==> config.mk <==
export PLATFORM = ihp-sg13g2
export DESIGN_NAME = dom_share_encoder
export DESIGN_NICKNAME = d
export VERILOG_FILES = /design/src/rtl/dom_share_encoder.sv
export SDC_FILE = /design/constraint.sdc
export NUM_CORES = 1
export LEC_CHECK = 0
export BUFFER_PORTS_ARGS = -buffer_cell sg13g2_buf_2
export CORE_UTILIZATION = 40
export CTS_CLUSTER_DIAMETER = 150
export DETAILED_ROUTE_END_ITERATION = 8
export PLACE_DENSITY = 0.6
export SLEW_MARGIN = 20
export SYNTH_ARGS = -nofsm -noshare
export SYNTH_HDL_FRONTEND = slang
export SYNTH_SLANG_ARGS = --single-unit
==> constraint.sdc <==
create_clock -name clk_i -period 1.8 [get_ports clk_i]
set_clock_uncertainty 0.15 [all_clocks]
set_input_delay 0.09 -clock clk_i [delete_from_list [all_inputs] [get_ports clk_i]]
set_output_delay 0.09 -clock clk_i [all_outputs]
set_load 0.01 [all_outputs]
==> src/rtl/dom_share_encoder.sv <==
// Boolean masking source: splits an unmasked word into SHARES shares using
// fresh randomness gathered over a valid/ready handshake. All outputs are
// registered, so plaintext never reaches the share outputs combinationally.
module dom_share_encoder #(
  parameter int unsigned WIDTH  = 8,
  parameter int unsigned SHARES = 2
) (
  input  logic                    clk_i,
  input  logic                    rst_i,
  input  logic [WIDTH-1:0]        data_i,
  input  logic                    valid_i,
  output logic                    ready_o,
  input  logic [WIDTH-1:0]        rnd_i,
  input  logic                    rnd_valid_i,
  output logic                    rnd_ready_o,
  output logic [SHARES*WIDTH-1:0] shares_o,
  output logic                    valid_o,
  input  logic                    ready_i
);

  localparam int unsigned     CntW    = $clog2(SHARES) + 1;
  localparam logic [CntW-1:0] LastCnt = CntW'(SHARES - 1);

  typedef enum logic [1:0] {StIdle, StGather, StEmit} state_e;

  state_e                  state_q, state_d;
  logic                    ready_q, ready_d;
  logic                    rnd_ready_q, rnd_ready_d;
  logic                    valid_q, valid_d;
  logic [SHARES*WIDTH-1:0] shares_q, shares_d;
  logic [SHARES*WIDTH-1:0] shares_load;
  logic [CntW-1:0]         cnt_q, cnt_d;
  logic [WIDTH-1:0]        acc_q, acc_d;
  logic                    in_hs, rnd_hs, out_hs, last_hs;

  assign in_hs   = valid_i & ready_q;
  assign rnd_hs  = rnd_valid_i & rnd_ready_q;
  assign out_hs  = valid_q & ready_i;
  assign last_hs = rnd_hs & (cnt_q == LastCnt);

  // Middle shares (1..SHARES-2) are parked in slots until the final word arrives.
  if (SHARES > 2) begin : g_slots
    logic [SHARES-2:1][WIDTH-1:0] slot_q, slot_d;

    // Capture each non-final random word into the slot selected by the counter.
    always_comb begin
      slot_d = slot_q;
      for (int k = 1; k < int'(SHARES) - 1; k++) begin
        if (rnd_hs && (cnt_q == CntW'(k))) begin
          slot_d[k] = rnd_i;
        end
      end
    end

    // Slot storage, cleared on reset so aborted randomness is discarded.
    always_ff @(posedge clk_i or posedge rst_i) begin
      if (rst_i) begin
        slot_q <= '0;
      end else begin
        slot_q <= slot_d;
      end
    end

    assign shares_load = {rnd_i, slot_q, acc_q ^ rnd_i};
  end else begin : g_no_slots
    assign shares_load = {rnd_i, acc_q ^ rnd_i};
  end

  // State and datapath registers.
  always_ff @(posedge clk_i or posedge rst_i) begin
    if (rst_i) begin
      state_q     <= StIdle;
      ready_q     <= 1'b1;
      rnd_ready_q <= 1'b0;
      valid_q     <= 1'b0;
      shares_q    <= '0;
      cnt_q       <= '0;
      acc_q       <= '0;
    end else begin
      state_q     <= state_d;
      ready_q     <= ready_d;
      rnd_ready_q <= rnd_ready_d;
      valid_q     <= valid_d;
      shares_q    <= shares_d;
      cnt_q       <= cnt_d;
      acc_q       <= acc_d;
    end
  end

  // Next-state logic.
  always_comb begin
    state_d = state_q;
    unique case (state_q)
      StIdle:   if (in_hs)   state_d = StGather;
      StGather: if (last_hs) state_d = StEmit;
      StEmit:   if (out_hs)  state_d = StIdle;
      default:  state_d = StIdle;
    endcase
  end

  // Next values of the registered outputs, accumulator and counter.
  always_comb begin
    ready_d     = ready_q;
    rnd_ready_d = rnd_ready_q;
    valid_d     = valid_q;
    shares_d    = shares_q;
    cnt_d       = cnt_q;
    acc_d       = acc_q;
    unique case (state_q)
      StIdle: begin
        if (in_hs) begin
          acc_d       = data_i;
          cnt_d       = CntW'(1);
          ready_d     = 1'b0;
          rnd_ready_d = 1'b1;
        end
      end
      StGather: begin
        if (last_hs) begin
          // All shares land in one edge; the accumulator is wiped once used.
          shares_d    = shares_load;
          acc_d       = '0;
          cnt_d       = '0;
          valid_d     = 1'b1;
          rnd_ready_d = 1'b0;
        end else if (rnd_hs) begin
          acc_d = acc_q ^ rnd_i;
          cnt_d = cnt_q + CntW'(1);
        end
      end
      StEmit: begin
        if (out_hs) begin
          valid_d = 1'b0;
          ready_d = 1'b1;
        end
      end
      default: begin
        ready_d     = 1'b1;
        rnd_ready_d = 1'b0;
        valid_d     = 1'b0;
        cnt_d       = '0;
        acc_d       = '0;
      end
    endcase
  end

  assign ready_o     = ready_q;
  assign rnd_ready_o = rnd_ready_q;
  assign valid_o     = valid_q;
  assign shares_o    = shares_q;

endmodule

* Word-level counts from Yosys, hierarchy flattened *
Cells that the tools add are included.

storage, ports and cells
  bits in registers = 31
  latch bits = 0
  bits in writable memories = 0
  memory bits (read-only) = 0
  output and inout bits = 19
  word-level logic and storage cells = 50
  memories kept = 0

operators by class
  $add $sub $neg = 1
  $mul = 0
  div/mod/pow operators = 0
  magnitude comparators = 0
  equal/unequal tests = 7
  shift operators = 0
  mux-type cells = 20
  bitwise operators = 8
  reductions and logical operators = 7

operators with widths
  cell                                                                   number
  8-bit two-way mux                                                      3
  8-bit case mux with 3 select lines                                     1
  3-bit AND reduction                                                    5
  2-bit case mux with 3 select lines                                     2
  2-bit two-way mux                                                      5
  1-bit case mux with 3 select lines                                     3
  8-bit XOR                                                              1
  1-bit two-way mux                                                      6
  2-bit != test, second input constant                                   3
  1-bit bitwise AND                                                      4
  2-bit by 1-bit equality test with 1-bit output, second input constant  2
  3-bit != test, second input constant                                   1
  1-bit inverter                                                         3
  2-bit by 1-bit adder with 2-bit output, second input constant          1
  2-bit equality test, second input constant                             1
  2-bit logical NOT                                                      1
  2-bit AND reduction                                                    1

* Longest topological paths before layout *
Gate-level depths: netlist (run 1).

  word-level depth = 4
  mapped depth = 6
  mapped depth without buffers = 4

* Worst setup path after synthesis (run 1) *
OpenSTA, ideal clock, no wires.

  path kind = reg-to-reg
  from = register rnd_ready_q (netlist: rnd_ready_o)
  to = register shares_q[11] (netlist: shares_o[11])
  data arrival time = 803 ps
  data required time = 1528 ps
  slack = 725 ps
  cell stages (with the launch flop) = 6
  path buffers = 2
  period minus slack after synthesis = 1075 ps
  cells stage by stage = dfrbpq_1 > and2_1 > and4_1 > buf_8 > buf_16 > mux2_1

on the way
  cells in the longest elaborated chain, start to end = 3

RTL lines
  element                               line  text
  start, declared                       28    logic rnd_ready_q, rnd_ready_d;
  start signal, assigned                82    rnd_ready_q <= rnd_ready_d;
  1-bit bitwise AND                     37    assign rnd_hs = rnd_valid_i & rnd_ready_q;
  1-bit bitwise AND                     39    assign last_hs = rnd_hs & (cnt_q == LastCnt);
  2-bit AND reduction (no source line)  --
  end signal, assigned                  84    shares_q <= shares_d;
  end, declared                         30    logic [SHARES*WIDTH-1:0] shares_q, shares_d;

Every way passes these cells.
A chain may end at the register's enable or synchronous reset.

* Worst setup path after layout (run 1) *
  from = register state_q[0]
  to = register shares_q[9] (netlist: shares_o[9])

on the way
  cells in the longest elaborated chain, start to end = 2

RTL lines
  element                                         line  text
  start, declared                                 26    state_e state_q, state_d;
  start signal, assigned                          72    state_q <= StIdle;
  start signal, assigned                          80    state_q <= state_d;
  2-bit by 1-bit equality test with 1-bit output  109   unique case (state_q)
  2-bit AND reduction (no source line)            --

Every way passes these cells.

==> flow_summary_export.csv, run 1 <==
group,metric,value,unit
status,status,"finished, final reports clean",
setup_path,path_common_cell,"buf_1",
layout,regArea,0.00152,mm²
layout,diodes,0,
floorplanning,rows,21,
layout,multi_input_area,0.00106,mm²
grt,grt_use_total,6.03,%
hold_path,hold_class,"in2reg",
cts,htreeDepth,3,
synthesis,synth_cell_type_count,21,
setup_path,worstPathCellList,"buf_1, and4_1, buf_1, buf_1, mux2_2",
cts,insertion_delay,220,ps
drt,wl,5700,µm
drt,wire_per_inst,24.3,µm
sta,slew_violations,0,
synthesis,yosys-top-cells-area,"dfrbpq_1 54%, a21oi_1 6.7%, nor2_1 6.7%",
setup_path,worst_path_largest_cell_delay,250,ps
cts,cts_tree,"done",
power,switchingPower,190,µW
setup_path,crit_path_max_fanout,8,
floorplanning,num_tap_cells,0,
floorplanning,core_area,0.00663,mm²
setup_path,cp-end-kind,"flop",
sta,min_period_over_period,74.6,%
cts,cts_setup_buffers,0,
synthesis,ys_seq_area_share,53.5,%
power,switching_share,14.4,%
setup_path,path_delay_family,"buffers and inverters",
sta,max_freq,745,MHz
synthesis,syn_area_per_cell,18.0,µm²
layout,utilization,54.2,%
synthesis,synth_area_leader_cell,"dfrbpq_1",
synthesis,ys_dominant_reg_cell,"dfrbpq_1",
layout,drive_above_1_share,22.1,%
cts,clk_pin_slew_worst_paths,40,ps
power,peakVddDrop,0.00276,V
drt,drc,0,
place,io_buffers,39,
setup_path,worstPathArrival,1300,ps
floorplanning,fp.dieW,119,µm
synthesis,synth_common_cells,"31 x dfrbpq_1, 26 x nor2_1, 21 x a21oi_1",
sta,relSlewSlack,91.8,%
layout,nNetsFinal,257,
cts,cts-buffers-inserted,9,
grt,grt_pass1_wl,9130,µm
setup_path,worstPathRequired,1750,ps
power,clkPwrFrac,26.5,%
power,powerDensity,366,mW/mm²
floorplanning,pin_count,40,
sta,setup_viol,0,
place,dp_hpwl,4250,µm
floorplanning,die_h,119,µm
drt,vias_per_cell,5.75,
power,pwr-share-seq,68.4,%
drt,first_pass_iters,4,
floorplanning,fp.dieArea,0.0142,mm²
place,gp_congestion,0.494,
setup_path,path_buf_inv,3,
setup_path,startpoint_type,"flop",
drt,vias,1352,
sta,rsz0062_at_grt,"no",
synthesis,syn_area,0.00284,mm²
synthesis,ys_ff_latch,31,
run,maxCapViolations,0,
grt,grt_pass1_vias,1449,
cts,cts.sinks,31,
grt,overflow,0,
sta,drv_fanout,0,
synthesis,syn-instance-count,158,
synthesis,yosys_warnings,1,
power,pwr-share-comb,5.1,%
drt,drt_iter0_markers,50,
setup_path,path_class,"reg2reg",
cts,cts.path.max_buffers,2,
power,leakagePower,0.212,µW
power,internal-power,1130,µW
layout,fillerInstances,379,
cts,cts-root-buf,"buf_4",
cts,cts-hold-fix-buffers,18,
synthesis,synth_most_common_cell,"dfrbpq_1",
drt,ant_nets,0,
sta,final_hold_viol_count,0,
sta,fin_setup_tns,0,ps
sta,finalCriticalPeriod,1340,ps
cts,post_cts_resized,0,
synthesis,syn_nets,179,
sta,tightest_slew,206,ps
grt,grt_max_degree,9,
layout,area_growth,26.6,%
setup_path,crit_slowest_cell,"and4_1",
floorplanning,initial_core_util,42.8,%
synthesis,synth.top_cell.area_share,53.5,%
grt,antenna_found_initial,0,
-- stage by stage --
stage / std cells / total power (µW) / area (µm²) / setup WS [ps] / hold slack, ps
global placement: 206 / 952 / 3150 / 496 / 126
detailed placement: 206 / 953 / 3150 / 446 / 143
floorplan: 158 / 928 / 2840 / 725 / 64.8
CTS: 234 / 1320 / 3580 / 446 / 3.50
global route: 235 / 1370 / 3590 / 374 / 134
finish: 235 / 1320 / 3590 / 457 / 135
-- routing by layer --
layer,global-route usage (%),vias up,routed length (µm)
Metal1,-,734,-
Metal2,15.6,582,3050
Metal3,9.00,36,2410
Metal4,0.401,0,248
Metal5,0,-,0
-- worst reg2reg max path, stage by stage, from the launching register on --
cell,delay (ps)
dfrbpq_1,190
buf_1,140
and4_1,250
buf_1,190
buf_1,130
mux2_2,180
-- layout by cell type, fill, tap and decap left out, types with 10 or more instances in the layout --
master	instances
a21oi_1	21
dfrbpq_1	31
dlygate4sd3_1	19
inv_1	15
buf_2	39
nor2_1	26
o21ai_1	10
buf_1	19
a22oi_1	10
-- cells by family after synthesis --
logic type	Yosys count	synth area share, %
buffers and inverters	24	9.14
AO/OA/AOI/OAI	53	19.7
multiplexers	9	5.88
AND/OR/NAND/NOR	41	11.8
flip-flops	31	53.5
-- worst paths after layout --
check | startpoint | endpoint | slack [ps] | cells after the start
hold / removal | rnd_valid_i | state_q[0] | 130 | 4
min in group asynchronous | rst_i | shares_o[3] | 370 | 3
hold reg to reg | cnt_q[1] | cnt_q[1] | 150 | 2
max in group asynchronous | rst_i | shares_o[1] | 600 | 5
setup reg to reg | state_q[0] | shares_o[9] | 460 | 5
setup / recovery | state_q[0] | shares_o[9] | 460 | 5
-- cell type report --
type / count / area share, %
Sequential cell: 31 / 42.3
Multi-Input combinational cell: 103 / 29.5
Timing Repair Buffer: 77 / 22.3
Clock buffer: 9 / 3.64
Inverter: 14 / 2.12
Clock inverter: 1 / 0.152
-- registers in the layout (all words and copies together) (netlist names) --
name / cells
rnd_ready_o: 1
state_q: 2
ready_o: 1
shares_o: 16
acc_q: 8
cnt_q: 2
valid_o: 1
-- power groups by stage --
stage	Combinational [µW]	Sequential (µW)	Clock (µW)
2_1_floorplan	17.7	911	0
3_3_place_gp	41.6	911	0
3_5_place_dp	42.7	911	0
4_1_cts	66.6	901	354
5_1_grt	73.6	900	394
6_report	67.2	901	348
Note: power is estimated with default switching activity, not from simulation.
==> run 2: changes to the inputs <==
ABC_AREA = 1   (was default)
PLACE_DENSITY = 0.63   (was 0.6)
clock period = 1.2 ns   (was 1.8 ns; I/O delays follow)
==> flow_summary_export.csv, run 2 <==
group,metric,value,unit
sta,relSlewSlack,90.9,%
cts,insertion_delay,220,ps
drt,drc,0,
drt,wl,5320,µm
grt,overflow,0,
cts,cts_tree,"done",
sta,slew_violations,0,
synthesis,synth.top_cell.area_share,54.7,%
place,dp_hpwl,4060,µm
power,finalPower,1950,µW
synthesis,synth_comb_area_leader,"simple AND/OR/NAND/NOR gates",
synthesis,yosys.area_share.simple,23.4,%
drt,wire_per_inst,21.3,µm
setup_path,cp-end-kind,"flop",
layout,nNetsFinal,272,
floorplanning,core_area,0.00655,mm²
cts,clk_pin_slew_worst_paths,40,ps
setup_path,startpoint_type,"flop",
drt,dr_wl_metal4,40,µm
cts,htreeDepth,3,
layout,drive_above_1_share,26.0,%
place,gp_congestion,0.518,
synthesis,syn_area_per_cell,15.6,µm²
layout,stdcell_area,0.00355,mm²
synthesis,ys_ff_latch,31,
power,peakVddDrop,0.00352,V
sta,finalCriticalPeriod,1080,ps
power,powerDensity,549,mW/mm²
grt,grt_pass1_wl,8540,µm
grt,grt_pass1_vias,1404,
sta,min_period_over_period,90.3,%
power,switchingPower,275,µW
setup_path,reg2reg_setup_slack,120,ps
sta,final_hold_viol_count,0,
synthesis,synth_common_cells,"31 x dfrbpq_1, 25 x nand2_1, 24 x inv_1",
synthesis,synth_compound_area_share,9.16,%
synthesis,yosys-top-cells-area,"dfrbpq_1 55%, nand2_1 6.5%, a21oi_1 5.9%",
synthesis,synth_most_common_cell,"dfrbpq_1",
floorplanning,initial_core_util,42.3,%
power,pwr-share-comb,4.4,%
status,status,"finished, final reports clean",
power,pwr-share-seq,69.1,%
synthesis,ys_dominant_reg_cell,"dfrbpq_1",
synthesis,syn_nets,199,
floorplanning,fp.dieArea,0.0140,mm²
power,internal-power,1670,µW
sta,fin_setup_tns,0,ps
cts,cts.sinks,31,
drt,drt_iter0_markers,40,
cts,cts-buffers-inserted,9,
grt,grt_use_total,5.63,%
floorplanning,rows,21,
setup_path,worstPathArrival,1030,ps
power,leakagePower,0.207,µW
run,maxCapViolations,0,
synthesis,yosys_warnings,1,
floorplanning,num_tap_cells,0,
drt,wl_metal3,2430,µm
setup_path,worstPathCellList,"nor2_2, nand2_1, nand2_2, buf_8, buf_1, nor3_1, a21oi_1",
synthesis,synth_area_leader_cell,"dfrbpq_1",
synthesis,ys_seq_area_share,54.7,%
synthesis,syn-instance-count,178,
drt,vias,1306,
layout,diodes,0,
synthesis,synth_mux_area_share,0,%
layout,layout_common_cells,"44 x buf_2, 31 x dfrbpq_1, 25 x inv_1",
synthesis,synth_cell_type_count,17,
sta,drv_fanout,0,
floorplanning,pin_count,40,
floorplanning,die_h,118,µm
sta,setup_viol,0,
layout,largest_reg_flops,16,
drt,vias_per_cell,5.22,
setup_path,worstPathRequired,1140,ps
synthesis,synth_xor_area_share,4.71,%
drt,first_pass_iters,4,
setup_path,crit_slowest_cell,"dfrbpq_1",
sta,tightest_slew,229,ps
power,switching_share,14.1,%
cts,cts-root-buf,"buf_4",
setup_path,path_class,"reg2reg",
place,place_area,0.00322,mm²
drt,wl_metal2,2850,µm
sta,max_freq,923,MHz
layout,area_growth,28.0,%
setup_path,crit_path_max_fanout,8,
setup_path,worst_path_largest_cell_delay,240,ps
grt,grt_max_degree,9,
hold_path,hold_class,"in2reg",
layout,final_common_cell,"buf_2",
drt,ant_nets,0,
place,io_buffers,39,
grt,antenna_found_initial,0,
floorplanning,fp.dieW,118,µm
power,clkPwrFrac,26.5,%
sta,rsz0062_at_grt,"no",
synthesis,syn_area,0.00277,mm²
cts,cts.path.max_buffers,2,
==> run 2: final cells by class <==
| type | instances | area (µm²) |
|---|---|---|
| inverter | 26 | 152 |
| fill | 376 | 3000 |
| timing repair buffer | 68 | 706 |
| clock buffer | 9 | 131 |
| clock inverter | 1 | 5.44 |
| multi-input combinational | 115 | 1040 |
| sequential | 31 | 1520 |
==> run 2: stage by stage <==
| step | hold slack (ps) | util [%] | worst slack [ps] | cells |
|---|---|---|---|---|
| after floorplan | 20.5 | - | 202 | 178 |
| after global placement | 97.0 | 49.1 | 119 | 227 |
| after detailed placement | 101 | 49.1 | 80.2 | 227 |
| after CTS | 1.42 | 53.9 | 63.2 | 248 |
| after global routing | 17.3 | 54.2 | 1.26 | 250 |
| final | 3.21 | 54.2 | 117 | 250 |
==> run 2: worst paths after layout <==
path / start / end / cells past startpoint
worst max-delay path: state_q[1] / acc_q[5] / 7
worst min-delay path: data_i[4] / acc_q[4] / 4
max in group asynchronous: rst_i / shares_o[12] / 4
worst min register to register: shares_o[5] / shares_o[5] / 2
min in group asynchronous: rst_i / acc_q[7] / 3
worst max register to register: state_q[1] / acc_q[5] / 7
==> run 2: worst max-delay path: cells and delay by family (launching register included) <==
family,cells,cell delay (ps)
AO/OA/AOI/OAI,1,80
flip-flops,1,240
buffers and inverters,2,170
AND/OR/NAND/NOR,4,320
==> run 2: metal layers <==
metal   vias up  track usage (%)  part of all wire [%]
Metal4        0                0                  0.75
Metal1      730                -                     -
Metal3       10             8.96                    46
Metal5        -                0                     0
Metal2      566             14.2                    54
==> run 2: power groups by stage <==
stage                     combinational (µW)  sequential (µW)  clock, µW
after global routing                    92.4             1340        579
after floorplan                         25.5             1360          0
after detailed placement                64.1             1360          0
after CTS                               85.7             1350        537
after global placement                  63.5             1360          0
final                                   85.0             1350        517
==> run 2: cells by family after synthesis <==
family          Yosys count
compound gates           28
xor+xnor                  9
buf+inv                  32
flops                    31
simple gates             78
==> run 2: what timing repair did <==
| item | in CTS | in global routing |
|---|---|---|
| setup buffers | 0 | 2 |
| endpoints found under the hold margin | 26 | 0 |
| resized for setup | 0 | 1 |
| hold buffers | 11 | 0 |
| setup endpoints to repair | 0 | 3 |
==> run 3: changes to the inputs <==
CORE_UTILIZATION = 48   (was 40)
PLACE_DENSITY = 0.74   (was 0.63)
==> flow_summary_export.csv, run 3 (synthesized netlist as in run 2, its figures left out) <==
group,metric,value,unit
sta,rsz0062_at_grt,"no",
power,peakVddDrop,0.00239,V
cts,insertion_delay,220,ps
setup_path,crit_path_max_fanout,8,
cts,htreeDepth,3,
drt,drc,0,
cts,cts.path.max_buffers,2,
sta,min_period_over_period,90.7,%
drt,vias_per_cell,5.25,
layout,area_growth,29.0,%
sta,finalCriticalPeriod,1090,ps
cts,cts_tree,"done",
drt,wire_per_inst,20.0,µm
grt,antenna_found_initial,0,
layout,drive_above_1_share,24.5,%
sta,relSlewSlack,91.6,%
cts,clk_pin_slew_worst_paths,40,ps
hold_path,holdCritStartpoint,"data_i[3]",
layout,final_common_cell,"buf_2",
status,status,"finished, final reports clean",
layout,layout_common_cells,"42 x buf_2, 31 x dfrbpq_1, 25 x inv_1",
setup_path,r2r_start,"cnt_q[0]",
drt,ant_nets,0,
sta,max_freq,919,MHz
drt,vias,1328,
cts,cts-buffers-inserted,9,
setup_path,path_class,"reg2reg",
sta,final_hold_viol_count,0,
hold_path,hold_class,"in2reg",
setup_path,cp-end-kind,"flop",
cts,cts-root-buf,"buf_4",
grt,grt_use_total,6.46,%
setup_path,startpoint_type,"flop",
drt,first_pass_iters,4,
place,dp_hpwl,3900,µm
drt,highest_layer,"Metal4",
floorplanning,pin_count,40,
floorplanning,fp.dieArea,0.0123,mm²
drt,wl,5060,µm
setup_path,reg2reg_to,"shares_o[13]",
grt,grt_pass1_vias,1512,
floorplanning,initial_core_util,51.3,%
grt,overflow,0,
sta,tightest_slew,210,ps
cts,cts_setup_buffers,0,
floorplanning,rows,19,
setup_path,crit_path_end,"shares_o[13]",
floorplanning,die_h,111,µm
setup_path,reg2reg_depth,5,
drt,dr_wl_metal4,70,µm
setup_path,worstPathRequired,1130,ps
layout,largest_reg_flops,16,
run,maxCapViolations,0,
setup_path,reg2reg_setup_slack,110,ps
floorplanning,core_area,0.00541,mm²
layout,nNetsFinal,275,
sta,fin_setup_tns,0,ps
grt,grt_pass1_wl,8530,µm
place,dpl_worst_slack,37.1,ps
power,leakagePower,0.134,µW
sta,slew_violations,0,
setup_path,worstPathArrival,1020,ps
sta,fin_ws,112,ps
layout,diodes,0,
place,io_buffers,39,
cts,cts.sinks,31,
drt,wl_metal2,2720,µm
drt,wl_metal3,2270,µm
drt,drt_iter0_markers,78,
sta,setup_viol,0,
floorplanning,fp.dieW,111,µm
place,gp_congestion,0.506,
setup_path,crit_path_start,"cnt_q[0]",
floorplanning,num_tap_cells,0,
grt,grt_max_degree,9,
power,powerDensity,543,mW/mm²
sta,drv_fanout,0,
-- run 3: cell count changes in the layout (fill, tap and decap cells not counted), sizes merged --
| cell | previous run | this run |
|---|---|---|
| buf | 66 | 65 |
| dlygate4sd3 | 11 | 15 |
-- run 3: what timing repair did --
item	4_1_cts	5_1_grt
setup endpoints to repair	0	7
resized for setup	0	4
hold endpoints to repair	27	1
hold buffers	14	1
-- run 3: metal layers --
layer   up-vias  global-route usage, %
Metal3       16                   10.0
Metal4        0                      0
Metal1      737                      -
Metal5        -                      0
Metal2      575                   16.7
-- run 3: stage by stage --
stage | hold slack (ps) | power [µW] | instances | area, µm² | util [%]
after CTS | 1.91 | 1950 | 252 | 3550 | 65.7
after global routing | 4.03 | 2020 | 253 | 3580 | 66.1
final | 4.66 | 1940 | 253 | 3580 | 66.1
after detailed placement | 102 | 1420 | 228 | 3190 | 58.9
after global placement | 101 | 1420 | 228 | 3190 | 58.9
after floorplan | 20.5 | 1390 | 178 | 2770 | -
-- run 3: worst max-delay path: stages (launching register included) --
cell and delay [ps]:
dfrbpq_1 220, inv_1 70, nor3_2 120, nand2_2 120, buf_1 160, o21ai_1 120
-- run 3: worst min path at each step --
stage	endpoint	cells past startpoint
6_report	acc_q[3]	4
4_1_cts	acc_q[4]	4
3_5_place_dp	shares_o[8]	3
2_1_floorplan	shares_o[10]	2
3_3_place_gp	shares_o[8]	3
5_1_grt	acc_q[3]	4
-- run 3: power breakdown --
group / internal, µW / switching, µW
clock network: 276 / 231
registers: 1350 / 0
logic: 56.9 / 33.5
total: 1680 / 264
-- run 3: cell type report --
cell class / instances / area (µm²)
clock buffers: 9 / 131
clock inverters: 1 / 5.44
fillers: 288 / 1830
inverters: 26 / 152
multi-input cells: 115 / 1040
flip-flops and latches: 31 / 1520
repair buffers: 71 / 735
